[src/rtl/adat_hold_stretcher.sv]
// adat_hold_stretcher
//   Multi-channel pulse stretcher. Each channel detects ACTIVE_LEVEL on its
//   (optionally synchronised) input and forces that level on its output for
//   hold_len_r extra cycles. The hold length is a shared runtime register.
//
// Ports
//   clk_i          : clock, posedge
//   rst_ni         : asynchronous active-low reset
//   signal_i       : [CHANNELS] raw per-channel inputs
//   hold_len_i     : [HB] new hold length (clamped to HOLD_MAX)
//   hold_len_we_i  : write strobe for hold_len_i
//   signal_o       : [CHANNELS] stretched outputs
//   holding_o      : [CHANNELS] output active due to detection or hold
//   any_holding_o  : OR of holding_o (registers only)

module adat_hold_chan #(
    parameter int HB           = 8,
    parameter bit ACTIVE_LEVEL = 1'b0,
    parameter bit RETRIGGER    = 1'b0,
    parameter int SYNC_STAGES  = 0
) (
    input  logic          clk_i,
    input  logic          rst_ni,
    input  logic          signal_i,
    input  logic [HB-1:0] hold_len_i,
    output logic          signal_o,
    output logic          holding_o
);
    typedef enum logic {ST_IDLE, ST_HOLD} state_e;

    logic          s;
    logic          det;
    state_e        state;
    logic [HB-1:0] cnt_q, cnt_d;
    logic          sig_q, sig_d;
    logic          hold_q, hold_d;

    generate
        if (SYNC_STAGES > 0) begin : g_sync
            logic [SYNC_STAGES-1:0] sync_q;
            always_ff @(posedge clk_i or negedge rst_ni) begin
                if (!rst_ni) begin
                    sync_q <= {SYNC_STAGES{~ACTIVE_LEVEL}};
                end else begin
                    sync_q[0] <= signal_i;
                    for (int i = 1; i < SYNC_STAGES; i++) sync_q[i] <= sync_q[i-1];
                end
            end
            assign s = sync_q[SYNC_STAGES-1];
        end else begin : g_nosync
            assign s = signal_i;
        end
    endgenerate

    assign det = (s == ACTIVE_LEVEL);

    // The counter itself is the state: zero means idle.
    assign state = (cnt_q == '0) ? ST_IDLE : ST_HOLD;

    always_ff @(posedge clk_i or negedge rst_ni) begin
        if (!rst_ni) begin
            cnt_q  <= '0;
            sig_q  <= ~ACTIVE_LEVEL;
            hold_q <= 1'b0;
        end else begin
            cnt_q  <= cnt_d;
            sig_q  <= sig_d;
            hold_q <= hold_d;
        end
    end

    always_comb begin
        cnt_d  = '0;
        sig_d  = ~ACTIVE_LEVEL;
        hold_d = 1'b0;
        case (state)
            ST_IDLE: begin
                sig_d = s;
                if (det) begin
                    cnt_d  = hold_len_i;
                    // zero length is pure pass-through, never "holding"
                    hold_d = (hold_len_i != '0);
                end
            end
            ST_HOLD: begin
                sig_d  = ACTIVE_LEVEL;
                hold_d = 1'b1;
                cnt_d  = (RETRIGGER && det) ? hold_len_i : (cnt_q - HB'(1));
            end
            default: begin
                cnt_d = '0;
            end
        endcase
    end

    assign signal_o  = sig_q;
    assign holding_o = hold_q;
endmodule

module adat_hold_stretcher #(
    parameter int  CHANNELS     = 4,
    parameter int  HOLD_MAX     = 255,
    parameter int  HOLD_RESET   = 1,
    parameter bit  ACTIVE_LEVEL = 1'b0,
    parameter bit  RETRIGGER    = 1'b0,
    parameter int  SYNC_STAGES  = 0,
    localparam int HB           = $clog2(HOLD_MAX + 1)
) (
    input  logic                clk_i,
    input  logic                rst_ni,
    input  logic [CHANNELS-1:0] signal_i,
    input  logic [HB-1:0]       hold_len_i,
    input  logic                hold_len_we_i,
    output logic [CHANNELS-1:0] signal_o,
    output logic [CHANNELS-1:0] holding_o,
    output logic                any_holding_o
);
    logic [HB-1:0] hold_len_r;

    // Channels read the registered value, so a write on the same edge as a
    // detection still loads the old length.
    always_ff @(posedge clk_i or negedge rst_ni) begin
        if (!rst_ni) begin
            hold_len_r <= HB'(HOLD_RESET);
        end else if (hold_len_we_i) begin
            hold_len_r <= (hold_len_i > HB'(HOLD_MAX)) ? HB'(HOLD_MAX) : hold_len_i;
        end
    end

    generate
        for (genvar c = 0; c < CHANNELS; c++) begin : g_chan
            adat_hold_chan #(
                .HB           (HB),
                .ACTIVE_LEVEL (ACTIVE_LEVEL),
                .RETRIGGER    (RETRIGGER),
                .SYNC_STAGES  (SYNC_STAGES)
            ) u_chan (
                .clk_i      (clk_i),
                .rst_ni     (rst_ni),
                .signal_i   (signal_i[c]),
                .hold_len_i (hold_len_r),
                .signal_o   (signal_o[c]),
                .holding_o  (holding_o[c])
            );
        end
    endgenerate

    assign any_holding_o = |holding_o;
endmodule

[config.mk]
export PLATFORM = asap7
export DESIGN_NAME = adat_hold_stretcher
export DESIGN_NICKNAME = d
export VERILOG_FILES = /design/src/rtl/adat_hold_stretcher.sv
export SDC_FILE = /design/constraint.sdc
export NUM_CORES = 1
export LEC_CHECK = 0
export BUFFER_PORTS_ARGS = -buffer_cell BUFx2_ASAP7_75t_R
export CORE_MARGIN = 1.5
export CORE_UTILIZATION = 63
export CORNER = BC
export CTS_CLUSTER_DIAMETER = 8
export DETAILED_ROUTE_END_ITERATION = 8
export GPL_TIMING_DRIVEN = 0
export PLACE_DENSITY = 0.95
export SYNTH_ARGS = -nofsm -noshare
export SYNTH_HDL_FRONTEND = slang
export SYNTH_HIERARCHICAL = 1
export SYNTH_MINIMUM_KEEP_SIZE = 0
export SYNTH_SLANG_ARGS = --single-unit
[constraint.sdc]
# times in ps, capacitances in fF
create_clock -name clk_i -period 470 [get_ports clk_i]
set_input_delay 47 -clock clk_i [delete_from_list [all_inputs] [get_ports clk_i]]
set_output_delay 47 -clock clk_i [all_outputs]
set_load 1 [all_outputs]
# Yosys cells after proc, flatten, opt, wreduce, memory -nomap -nowiden
# Cells that the tools add are included.
# word_totals
reg_bits	48
output_inout_bits	9
elab_cells	47
# classes
add_sub_neg	4
n_mux	24
n_reduce_logical	6
# op_table
operator	n
$pmux 8 s2	4
$logic_not 8->1	4
$mux 8	4
$sub 8x1->8 const B	4
$pmux 1 s2	8
$mux 1	8
$reduce_bool 8->1	1
$reduce_or 4->1	1

# Logic depth before layout (Yosys ltp)
# Gate-level depths: netlist of the first run.
# depth
depth_word	3
depth_mapped	5

# Modules after synthesis
# Netlist of the first run, hierarchy kept.
# modules_own_cells
module	instances	cells_per_inst	area_per_inst_um2
adat_hold_chan	4	53	7.961
adat_hold_stretcher	1	36	5.380

# Worst setup path after synthesis of the first run
# Ideal clock, no wire load.
# synth_path
path_type	reg2reg
from	reg g_chan[0].u_chan.cnt_q[0]
to	reg g_chan[0].u_chan.cnt_q[0]
arrival_ps	154.9
required_time_ps	455.3
path_slack_ps	300.5
stages_incl_launch_ff	5
n_path_buf	0
synth_period_minus_slack_ps	169.5
path_cell_list	DFFASRHQNx1 AND4x2 AND5x2 AND3x1 AO21x2
# synth_between
elab_chain_cells	3
elab_cells_between_ends	4
# synth_lines
element	line_no	text
start, declared	34	logic [HB-1:0] cnt_q, cnt_d;
start signal, assigned	66	cnt_q <= cnt_d;
branches (longest 2 deep; another with $sub 8x1->8)	--	
$pmux 8 s2 (*)	76	case (state)
named net g_chan[0].u_chan.cnt_d[0]	34	
# Mark *: on every way through the listed nets, which the timed path passes.
# A chain may end at the register's enable or synchronous reset.

# Worst setup path after layout of the first run
# layout_path
from	reg g_chan[2].u_chan.cnt_q[0]
to	reg g_chan[2].u_chan.cnt_q[3]
# layout_between
elab_chain_cells	3
elab_cells_between_ends	4
# layout_lines
element	line_no
start, declared	34
start signal, assigned	66
branches (longest 2 deep; another with $sub 8x1->8)	--
$pmux 8 s2 (*)	76
named net g_chan[2].u_chan.cnt_d[3]	34
# Marked as above.

==> results of run 1 <==
[sequential cells by signal, indices dropped and copies added (netlist names)]
register and flops:
g_chan.u_chan/signal_o 4, g_chan.u_chan/cnt_q 32, hold_len_r 8, g_chan.u_chan/holding_o 4
[logic make-up after synthesis]
logic type	count (synthesis)	synth area share [%]
AO/OA/AOI/OAI	56	15.2
XOR/XNOR	12	5.17
buffers and inverters	38	5.48
AND/OR/NAND/NOR	89	24.7
flip-flops	48	48.9
other	5	0.588
[power breakdown]
group          switching, mW  internal (mW)  total [mW]  leakage (nW)
logic                 0.0969          0.175       0.272          14.1
registers             0.0851          0.221       0.306          5.52
clock network         0.0482         0.0170      0.0652         0.315
[per-layer routing]
metal / global-route usage [%] / part of all wire [%] / up-vias
M6: 0 / 0 / 0
M5: 1.30 / 0.96 / 0
M3: 14.5 / 52 / 188
M1: - / - / 953
M2: 15.8 / 35 / 1360
M7: 0 / 0 / -
M4: 2.58 / 12 / 8
[layout make-up]
cell class | count | area [sq um] | share of cell area (%)
Sequential cell | 48 | 18.2 | 42.5
Multi-Input combinational cell | 157 | 16.8 | 39.1
Tie cell | 48 | 2.10 | 4.90
Inverter | 36 | 1.63 | 3.81
Tap cell | 56 | 1.63 | 3.81
Timing Repair Buffer | 22 | 1.60 | 3.74
Buffer | 2 | 0.408 | 0.953
Clock buffer | 5 | 0.365 | 0.851
Clock inverter | 2 | 0.146 | 0.340
[Yosys cell counts, drive strengths merged]
master	n	area, sq um
AND4	16	1.69
AO21	40	3.83
INV	36	1.63
OA21	4	0.408
OR5	4	0.467
OR2	8	0.700
NOR2	12	1.05
AND3	24	2.10
DFFASRHQN	48	18.2
XNOR2	12	1.92
AND2	8	0.700
TIEHI	5	0.219
NAND2	4	0.350
OR4	5	0.510
AND5	8	1.63
AOI21	8	0.933
BUF	2	0.408
OAI21	4	0.467
[how the worst max path moves through the flow]
stage / startpoint / to / slack (ps) / cells after the start
finish: g_chan[2].u_chan/cnt_q[0] / g_chan[2].u_chan/cnt_q[3] / 287 / 4
global placement: g_chan[0].u_chan/cnt_q[0] / g_chan[0].u_chan/cnt_q[1] / 294 / 4
global route: g_chan[2].u_chan/cnt_q[0] / g_chan[2].u_chan/cnt_q[2] / 281 / 4
detailed placement: g_chan[0].u_chan/cnt_q[0] / g_chan[0].u_chan/cnt_q[1] / 293 / 4
CTS: g_chan[2].u_chan/cnt_q[0] / g_chan[2].u_chan/cnt_q[3] / 287 / 4
floorplan: g_chan[0].u_chan/cnt_q[0] / g_chan[0].u_chan/cnt_q[0] / 300 / 4
[layout by cell type, fill, tap and decap left out, drive strengths merged]
master     count
AND2           8
OA21           4
OR5            4
AO21          40
BUF           29
OR2            8
NOR2          12
XNOR2         12
AND5           8
DFFASRHQN     48
AOI21          8
AND4          16
OR4            5
NAND2          4
TIEHI         48
OAI21          4
AND3          24
INV           38
[critical path, cell delays in order (launching register included)]
cell	delay [ps]
DFFASRHQNx1	59
AND4x2	42
AND5x2	36
AND3x1	19
AO21x2	13
==> flow_summary.yaml, run 1 <==
clocking:
  holdBufCountCts: 0
  cts_max_path_buffers: 2
  ctsHtreeMaxLevel: 2
  clock_latency_ps: 42
  cts_root_buf: "BUFx2"
  cts_setup_buffers: 0
  clk_pin_slew_worst_paths_ps: 31
  cts_buffers: 5
  cts_resized: 0
  cts_sinks: 48
  cts_tree: "built"
die:
  design.core.area_sq_um: 58.0
  initial_core_util_pct: 64.2
  die_w_microns: 10.7
  rows: 28
  die_h_microns: 10.7
  num_io_pins: 24
  dieArea_sq_um: 114
drt:
  dr_wl_m4_microns: 76
  first_iter_violations: 107
  wl_m3_microns: 325
  vias_per_cell: 6.67
  wl_m2_microns: 217
  first_pass_iters: 2
  drc_errors: 0
  drtAntennaViolNets: 0
  routed_wl_microns: 625
  num_vias: 2509
  wl_per_cell_microns: 1.66
setup_path:
  cp_data_arrival_time_ps: 212
  r2r-start: "g_chan[2].u_chan/cnt_q[0]"
  r2r_cells: 4
  rrSetupSlack_ps: 287
  critPathKind: "reg -> reg"
  crit_path_start_kind: "flip-flop"
  crit_fanout: 7
  worstSetupEndpointType: "flip-flop"
  rr_endpoint: "g_chan[2].u_chan/cnt_q[3]"
  critPathRequiredTime_ps: 499
placement:
  place_area_sq_um: 42.3
  port_buffers: 22
  gp_congestion: 0.525
  dp_cells: 369
  dp_hpwl_microns: 461
  pre_cts_ws_ps: 293
global_routing:
  overflow: 0
  grt_use_total_pct: 7.01
  grt_max_degree: 49
  grt_pass1_wl_mm: 1.05
  grt_pass1_vias: 2325
sta:
  fin_crit_sh_pct: 39.0
  setup_viol: 0
  hold_ws_ps: 9.42
  finClkSkew_ps: 4.76
  maxSlewViolCount: 0
  rsz0062_at_grt: "false"
  slew_headroom_pct: 47.8
  period_minus_slack_ps: 183
  fmax_ghz: 5.45
  worst_pin_slew_ps: 167
  fin_ws_ps: 287
  tns_ps: 0
  hold_viol: 0
synth:
  syn_area_sq_um: 37.2
  synth_cells: 248
  seq_area_frac_synth_pct: 48.9
  avgSynthCellArea_sq_um: 0.150
  synth_cell_types: 23
  synth-seq-cells: 48
  yosysWarnings: 36
finish:
  fillers: 278
  instances_no_fill: 376
  syn2layout_area_growth_pct: 15.1
  nets: 335
  drive_gt1_share_pct: 30.6
  antenna_cells: 0
  final_area_sq_um: 42.9
  finish.utilization_pct: 73.9
min_path:
  min_to: "g_chan[3].u_chan/holding_o"
  whs_path_depth: 2
  hp-start: "signal_i[3]"
  hp-class: "in -> reg"
power:
  cellLeakagePower_nw: 19.9
  power_density_mw_per_mm2: 15000
  irDropWorstVdd_uv: 2700
  finalPower_mw: 0.643
run_status:
  status: "completed"
flow_run:
  cap_violations: 0
No activity file was read; power rests on OpenSTA's default activity.
==> run 2, diff against run 1 <==
--- a/config.mk
+++ b/config.mk
@@ -7,12 +7,12 @@
 export LEC_CHECK = 0
 export BUFFER_PORTS_ARGS = -buffer_cell BUFx2_ASAP7_75t_R
 export CORE_MARGIN = 1.5
-export CORE_UTILIZATION = 63
+export CORE_UTILIZATION = 54
 export CORNER = BC
 export CTS_CLUSTER_DIAMETER = 8
 export DETAILED_ROUTE_END_ITERATION = 8
 export GPL_TIMING_DRIVEN = 0
-export PLACE_DENSITY = 0.95
+export PLACE_DENSITY = 0.89
 export SYNTH_ARGS = -nofsm -noshare
 export SYNTH_HDL_FRONTEND = slang
 export SYNTH_HIERARCHICAL = 1
==> constraint.sdc (replaced) <==
# times in ps, capacitances in fF
create_clock -name clk_i -period 150 [get_ports clk_i]
set_input_delay 15 -clock clk_i [delete_from_list [all_inputs] [get_ports clk_i]]
set_output_delay 15 -clock clk_i [all_outputs]
set_load 1 [all_outputs]
==> flow_summary.yaml, run 2 (same netlist as run 1, synthesis figures left out) <==
finish:
  nets: 401
  final_area_sq_um: 48.8
  layout_common_cells: "BUFx2 (61), DFFASRHQNx1 (48), TIEHIx1 (48)"
  largest-register: "g_chan.u_chan/cnt_q"
  mostFrequentLayoutCell: "BUFx2"
  reg.largest.list: "g_chan.u_chan/cnt_q (32), hold_len_r (8)"
  instances_no_fill: 447
  antenna_cells: 0
  fillers: 318
  largest_reg_flops: 32
  finish.utilization_pct: 73.0
  syn2layout_area_growth_pct: 31.2
  drive_gt1_share_pct: 43.9
power:
  cellLeakagePower_nw: 24.4
  irDropWorstVdd_uv: 9150
  power_density_mw_per_mm2: 46300
clocking:
  cts_root_buf: "BUFx2"
  clk_pin_slew_worst_paths_ps: 31
  cts_max_path_buffers: 2
  cts_tree: "built"
  cts_sinks: 48
  ctsHtreeMaxLevel: 2
  clock_latency_ps: 43
  cts_buffers: 5
run_status:
  status: "finished with violations"
  violations: "negative hold slack, negative setup slack"
drt:
  num_vias: 2791
  first_iter_violations: 68
  drc_errors: 0
  first_pass_iters: 4
  wl_per_cell_microns: 1.58
  drtAntennaViolNets: 0
  vias_per_cell: 6.24
  routed_wl_microns: 706
die:
  dieArea_sq_um: 128
  initial_core_util_pct: 55.6
  die_h_microns: 11.3
  design.core.area_sq_um: 66.9
  die_w_microns: 11.3
  num_io_pins: 24
  rows: 30
sta:
  fmax_ghz: 6.24
  hold_ws_ps: -0.751
  slew_headroom_pct: 48.7
  fin_ws_ps: -10.4
  setup_viol: 22
  fin_crit_sh_pct: 107
  maxSlewViolCount: 0
  worst_pin_slew_ps: 164
  finClkSkew_ps: 5.04
  hold_viol: 1
  period_minus_slack_ps: 160
  rsz0062_at_grt: "true"
setup_path:
  r2r-start: "g_chan[1].u_chan/cnt_q[1]"
  crit_chain: "AND4x2 -> AND4x1 -> AND4x1 -> AO21x2"
  rrSetupSlack_ps: -10
  critPathRequiredTime_ps: 179
  worstSetupEndpointType: "flip-flop"
  crit_family: "simple AND/OR/NAND/NOR gates"
  crit_fanout: 5
  critPathKind: "reg -> reg"
  path_buf_inv: 0
  startpoint: "g_chan[1].u_chan/cnt_q[1]"
  cpPeakStageDelay_ps: 48
  cp_common_cell: "AND4x1"
  slowest_stage: "DFFASRHQNx1"
  crit_path_start_kind: "flip-flop"
  cp_data_arrival_time_ps: 190
global_routing:
  grt_pass1_wl_mm: 1.13
  overflow: 0
  grt_pass1_vias: 2541
  grt_max_degree: 49
  grt_use_total_pct: 6.75
placement:
  place_area_sq_um: 42.5
  port_buffers: 22
  dp_hpwl_microns: 433
  dp_cells: 373
  pre_cts_ws_ps: -22.2
  gp_congestion: 0.527
min_path:
  hp-class: "in -> async"
flow_run:
  cap_violations: 0
[run 2: cell types whose count changed in the layout (fill, tap and decap cells not counted), sizes merged]
| cell | before | now |
|---|---|---|
| BUF | 29 | 97 |
| INV | 38 | 37 |
[run 2: area by class of cell]
type	instances	area (sq um)	share of cell area, %
Inverter	36	1.69	3.46
Clock inverter	1	0.0729	0.149
Tap cell	60	1.75	3.58
Timing Repair Buffer	88	7.01	14.4
Sequential cell	48	18.2	37.3
Buffer	2	0.408	0.836
Multi-Input combinational cell	157	16.9	34.7
Tie cell	48	2.10	4.30
Clock buffer	7	0.671	1.37
[run 2: what timing repair did]
| action | in CTS | in global routing |
|---|---|---|
| gates resized for setup | 5 | 3 |
| setup endpoints to repair | 37 | 35 |
| pin swaps | 6 | 4 |
| hold endpoints to repair | 16 | 3 |
| setup buffers | 21 | 11 |
| hold buffers | 31 | 3 |
[run 2: final timing paths]
path                                         endpoint  depth (start not counted)
max in group asynchronous   g_chan[1].u_chan/signal_o                          1
hold / removal              g_chan[3].u_chan/cnt_q[3]                          1
min in group clk_i         g_chan[1].u_chan/holding_o                          4
setup / recovery            g_chan[1].u_chan/cnt_q[7]                          4
hold reg to reg                         hold_len_r[4]                          2
setup reg to reg            g_chan[1].u_chan/cnt_q[7]                          4
[run 2: per-stage QoR]
stage | total power [mW] | TNS [ps] | hold slack, ps
floorplan | 1.71 | -300 | -10.8
global placement | 1.78 | -450 | 24.6
detailed placement | 1.80 | -499 | 24.5
CTS | 2.19 | -163 | 0.0234
global route | 2.32 | -235 | 0.0571
finish | 2.26 | -170 | -0.751
[run 2: per-layer routing]
metal	routed length (microns)	global-route usage, %	vias to the layer above
M6	0	0	0
M3	381	15.0	170
M2	240	14.0	1526
M5	7	1.16	0
M4	77	2.57	9
M7	0	0	-
M1	-	-	1086
[run 2: power breakdown]
| part | internal (mW) | leakage [nW] | switching [mW] | total, mW |
|---|---|---|---|---|
| logic | 0.705 | 18.4 | 0.401 | 1.11 |
| registers | 0.688 | 5.52 | 0.206 | 0.894 |
| clock network | 0.103 | 0.538 | 0.158 | 0.261 |
==> run 3, diff against run 2 <==
--- a/config.mk
+++ b/config.mk
@@ -13,6 +13,7 @@
 export DETAILED_ROUTE_END_ITERATION = 8
 export GPL_TIMING_DRIVEN = 0
 export PLACE_DENSITY = 0.89
+export SETUP_SLACK_MARGIN = 20.0
 export SYNTH_ARGS = -nofsm -noshare
 export SYNTH_HDL_FRONTEND = slang
 export SYNTH_HIERARCHICAL = 1
==> flow_summary.yaml, run 3 (same netlist as run 1, synthesis figures left out) <==
setup_path:
  cp_common_cell: "AND4x1"
  cp_num_cells: 4
  slowest_stage: "DFFASRHQNx1"
  crit_family: "simple AND/OR/NAND/NOR gates"
  crit_path_start_kind: "flip-flop"
  critPathKind: "reg -> reg"
  worstSetupEndpointType: "flip-flop"
  rr_endpoint: "g_chan[2].u_chan/cnt_q[7]"
  crit_chain: "AND4x2 -> AND4x1 -> AND4x1 -> AO21x2"
  cp_data_arrival_time_ps: 193
  cpPeakStageDelay_ps: 51
  r2r_cells: 4
  crit_fanout: 4
  path_buf_inv: 0
  r2r-start: "g_chan[2].u_chan/cnt_q[2]"
  critPathRequiredTime_ps: 181
  rrSetupSlack_ps: -13
clocking:
  cts_sinks: 48
  ctsHtreeMaxLevel: 2
  cts_max_path_buffers: 2
  cts_buffers: 5
  clk_pin_slew_worst_paths_ps: 32
  cts_root_buf: "BUFx2"
  clock_latency_ps: 43
  cts_tree: "built"
finish:
  instances_no_fill: 463
  register_area_sq_um: 18.2
  syn2layout_area_growth_pct: 36.9
  fillers: 277
  mostFrequentLayoutCell: "BUFx2"
  largest-register: "g_chan.u_chan/cnt_q"
  multi_input_area_sq_um: 17.3
  antenna_cells: 0
  reg.largest.list: "g_chan.u_chan/cnt_q (32), hold_len_r (8)"
  layout_common_cells: "BUFx2 (59), DFFASRHQNx1 (48), TIEHIx1 (48)"
  nets: 417
  drive_gt1_share_pct: 46.9
  largest_reg_flops: 32
  finish.utilization_pct: 76.1
run_status:
  violations: "negative setup slack"
  status: "finished with violations"
min_path:
  whs_path_depth: 4
  hp-start: "signal_i[3]"
  min_to: "g_chan[3].u_chan/holding_o"
  hp-class: "in -> reg"
placement:
  gp_congestion: 0.531
  pre_cts_ws_ps: -22.3
  dp_cells: 373
  dp_hpwl_microns: 456
  port_buffers: 22
drt:
  num_vias: 2973
  drc_errors: 0
  routed_wl_microns: 802
  drtAntennaViolNets: 0
  dr_wl_m4_microns: 78
  wl_m3_microns: 446
  first_pass_iters: 4
  first_iter_violations: 61
  vias_per_cell: 6.42
  wl_per_cell_microns: 1.73
  wl_m2_microns: 262
die:
  initial_core_util_pct: 55.6
  design.core.area_sq_um: 66.9
  rows: 30
  die_w_microns: 11.3
  dieArea_sq_um: 128
  num_io_pins: 24
  die_h_microns: 11.3
power:
  finalPower_mw: 2.39
  cellLeakagePower_nw: 26.3
  irDropWorstVdd_uv: 9900
  power_density_mw_per_mm2: 47000
global_routing:
  grt_max_degree: 49
  grt_pass1_wl_mm: 1.25
  grt_pass1_vias: 2753
  overflow: 0
  grt_use_total_pct: 7.63
sta:
  slew_headroom_pct: 48.8
  fin_ws_ps: -12.9
  fmax_ghz: 6.14
  period_minus_slack_ps: 163
  worst_pin_slew_ps: 164
  finClkSkew_ps: 4.48
  tns_ps: -183
  maxSlewViolCount: 0
  rsz0062_at_grt: "true"
  fin_crit_sh_pct: 109
  setup_viol: 29
  hold_viol: 0
flow_run:
  cap_violations: 0
==> run 3: cell types whose count changed in the layout (fill, tap and decap cells not counted), sizes merged <==
cell | before | now
INV | 37 | 36
BUF | 97 | 114
==> run 3: worst max-delay path by stage <==
stage	startpoint	end	slack [ps]
3_5_place_dp	g_chan[1].u_chan/cnt_q[0]	g_chan[1].u_chan/cnt_q[7]	-22
3_3_place_gp	g_chan[1].u_chan/cnt_q[0]	g_chan[1].u_chan/cnt_q[7]	-20
2_1_floorplan	g_chan[0].u_chan/cnt_q[0]	g_chan[0].u_chan/cnt_q[7]	-15
6_report	g_chan[2].u_chan/cnt_q[2]	g_chan[2].u_chan/cnt_q[7]	-13
5_1_grt	g_chan[2].u_chan/cnt_q[2]	g_chan[2].u_chan/cnt_q[7]	-16
4_1_cts	g_chan[2].u_chan/cnt_q[2]	g_chan[2].u_chan/cnt_q[7]	-13
==> run 3: timing repair <==
item | CTS | global route
cloned | 0 | 0
setup buffers | 37 | 10
resized for setup | 6 | 3
hold buffers | 31 | 4
endpoints found under the setup margin | 41 | 43
pin swaps | 16 | 6
endpoints found under the hold margin | 16 | 15
==> run 3: report_power, final <==
| part | internal (mW) | leakage, nW | switching (mW) |
|---|---|---|---|
| clock network | 0.166 | 0.826 | 0.155 |
| registers | 0.688 | 5.52 | 0.214 |
| logic | 0.744 | 19.9 | 0.428 |
| total | 1.60 | 26.3 | 0.796 |
==> run 3: cell type report <==
class                      instances  area share (%)
timing repair buffer             104            16.7
tie                               48            4.12
tap                               60            3.43
inverter                          36            3.35
sequential                        48            35.7
buffer                             2           0.801
clock buffer                       8            1.97
multi-input combinational        157            33.9
==> run 3: per-layer routing <==
layer  part of all wire (%)  vias to the layer above  GRT usage (%)
M6                        0                        0              0
M1                        -                     1118              -
M4                      9.7                       17           2.38
M7                        0                        -              0
M3                       56                      196           17.0
M2                       33                     1642           15.8
M5                      1.7                        0           1.59
==> run 3: worst min-delay path: cells and delay by family <==
kind	cells	cell delay (ps)
buffers and inverters	3	36
AOI/OAI and AO/OA	1	6
==> run 3: stage by stage <==
step	area, sq um	hold slack, ps
after floorplan	39.2	-10.8
after detailed placement	42.5	24.8
after CTS	49.7	0.220
final	50.9	1.78
after global routing	50.9	0.315
after global placement	42.5	24.5
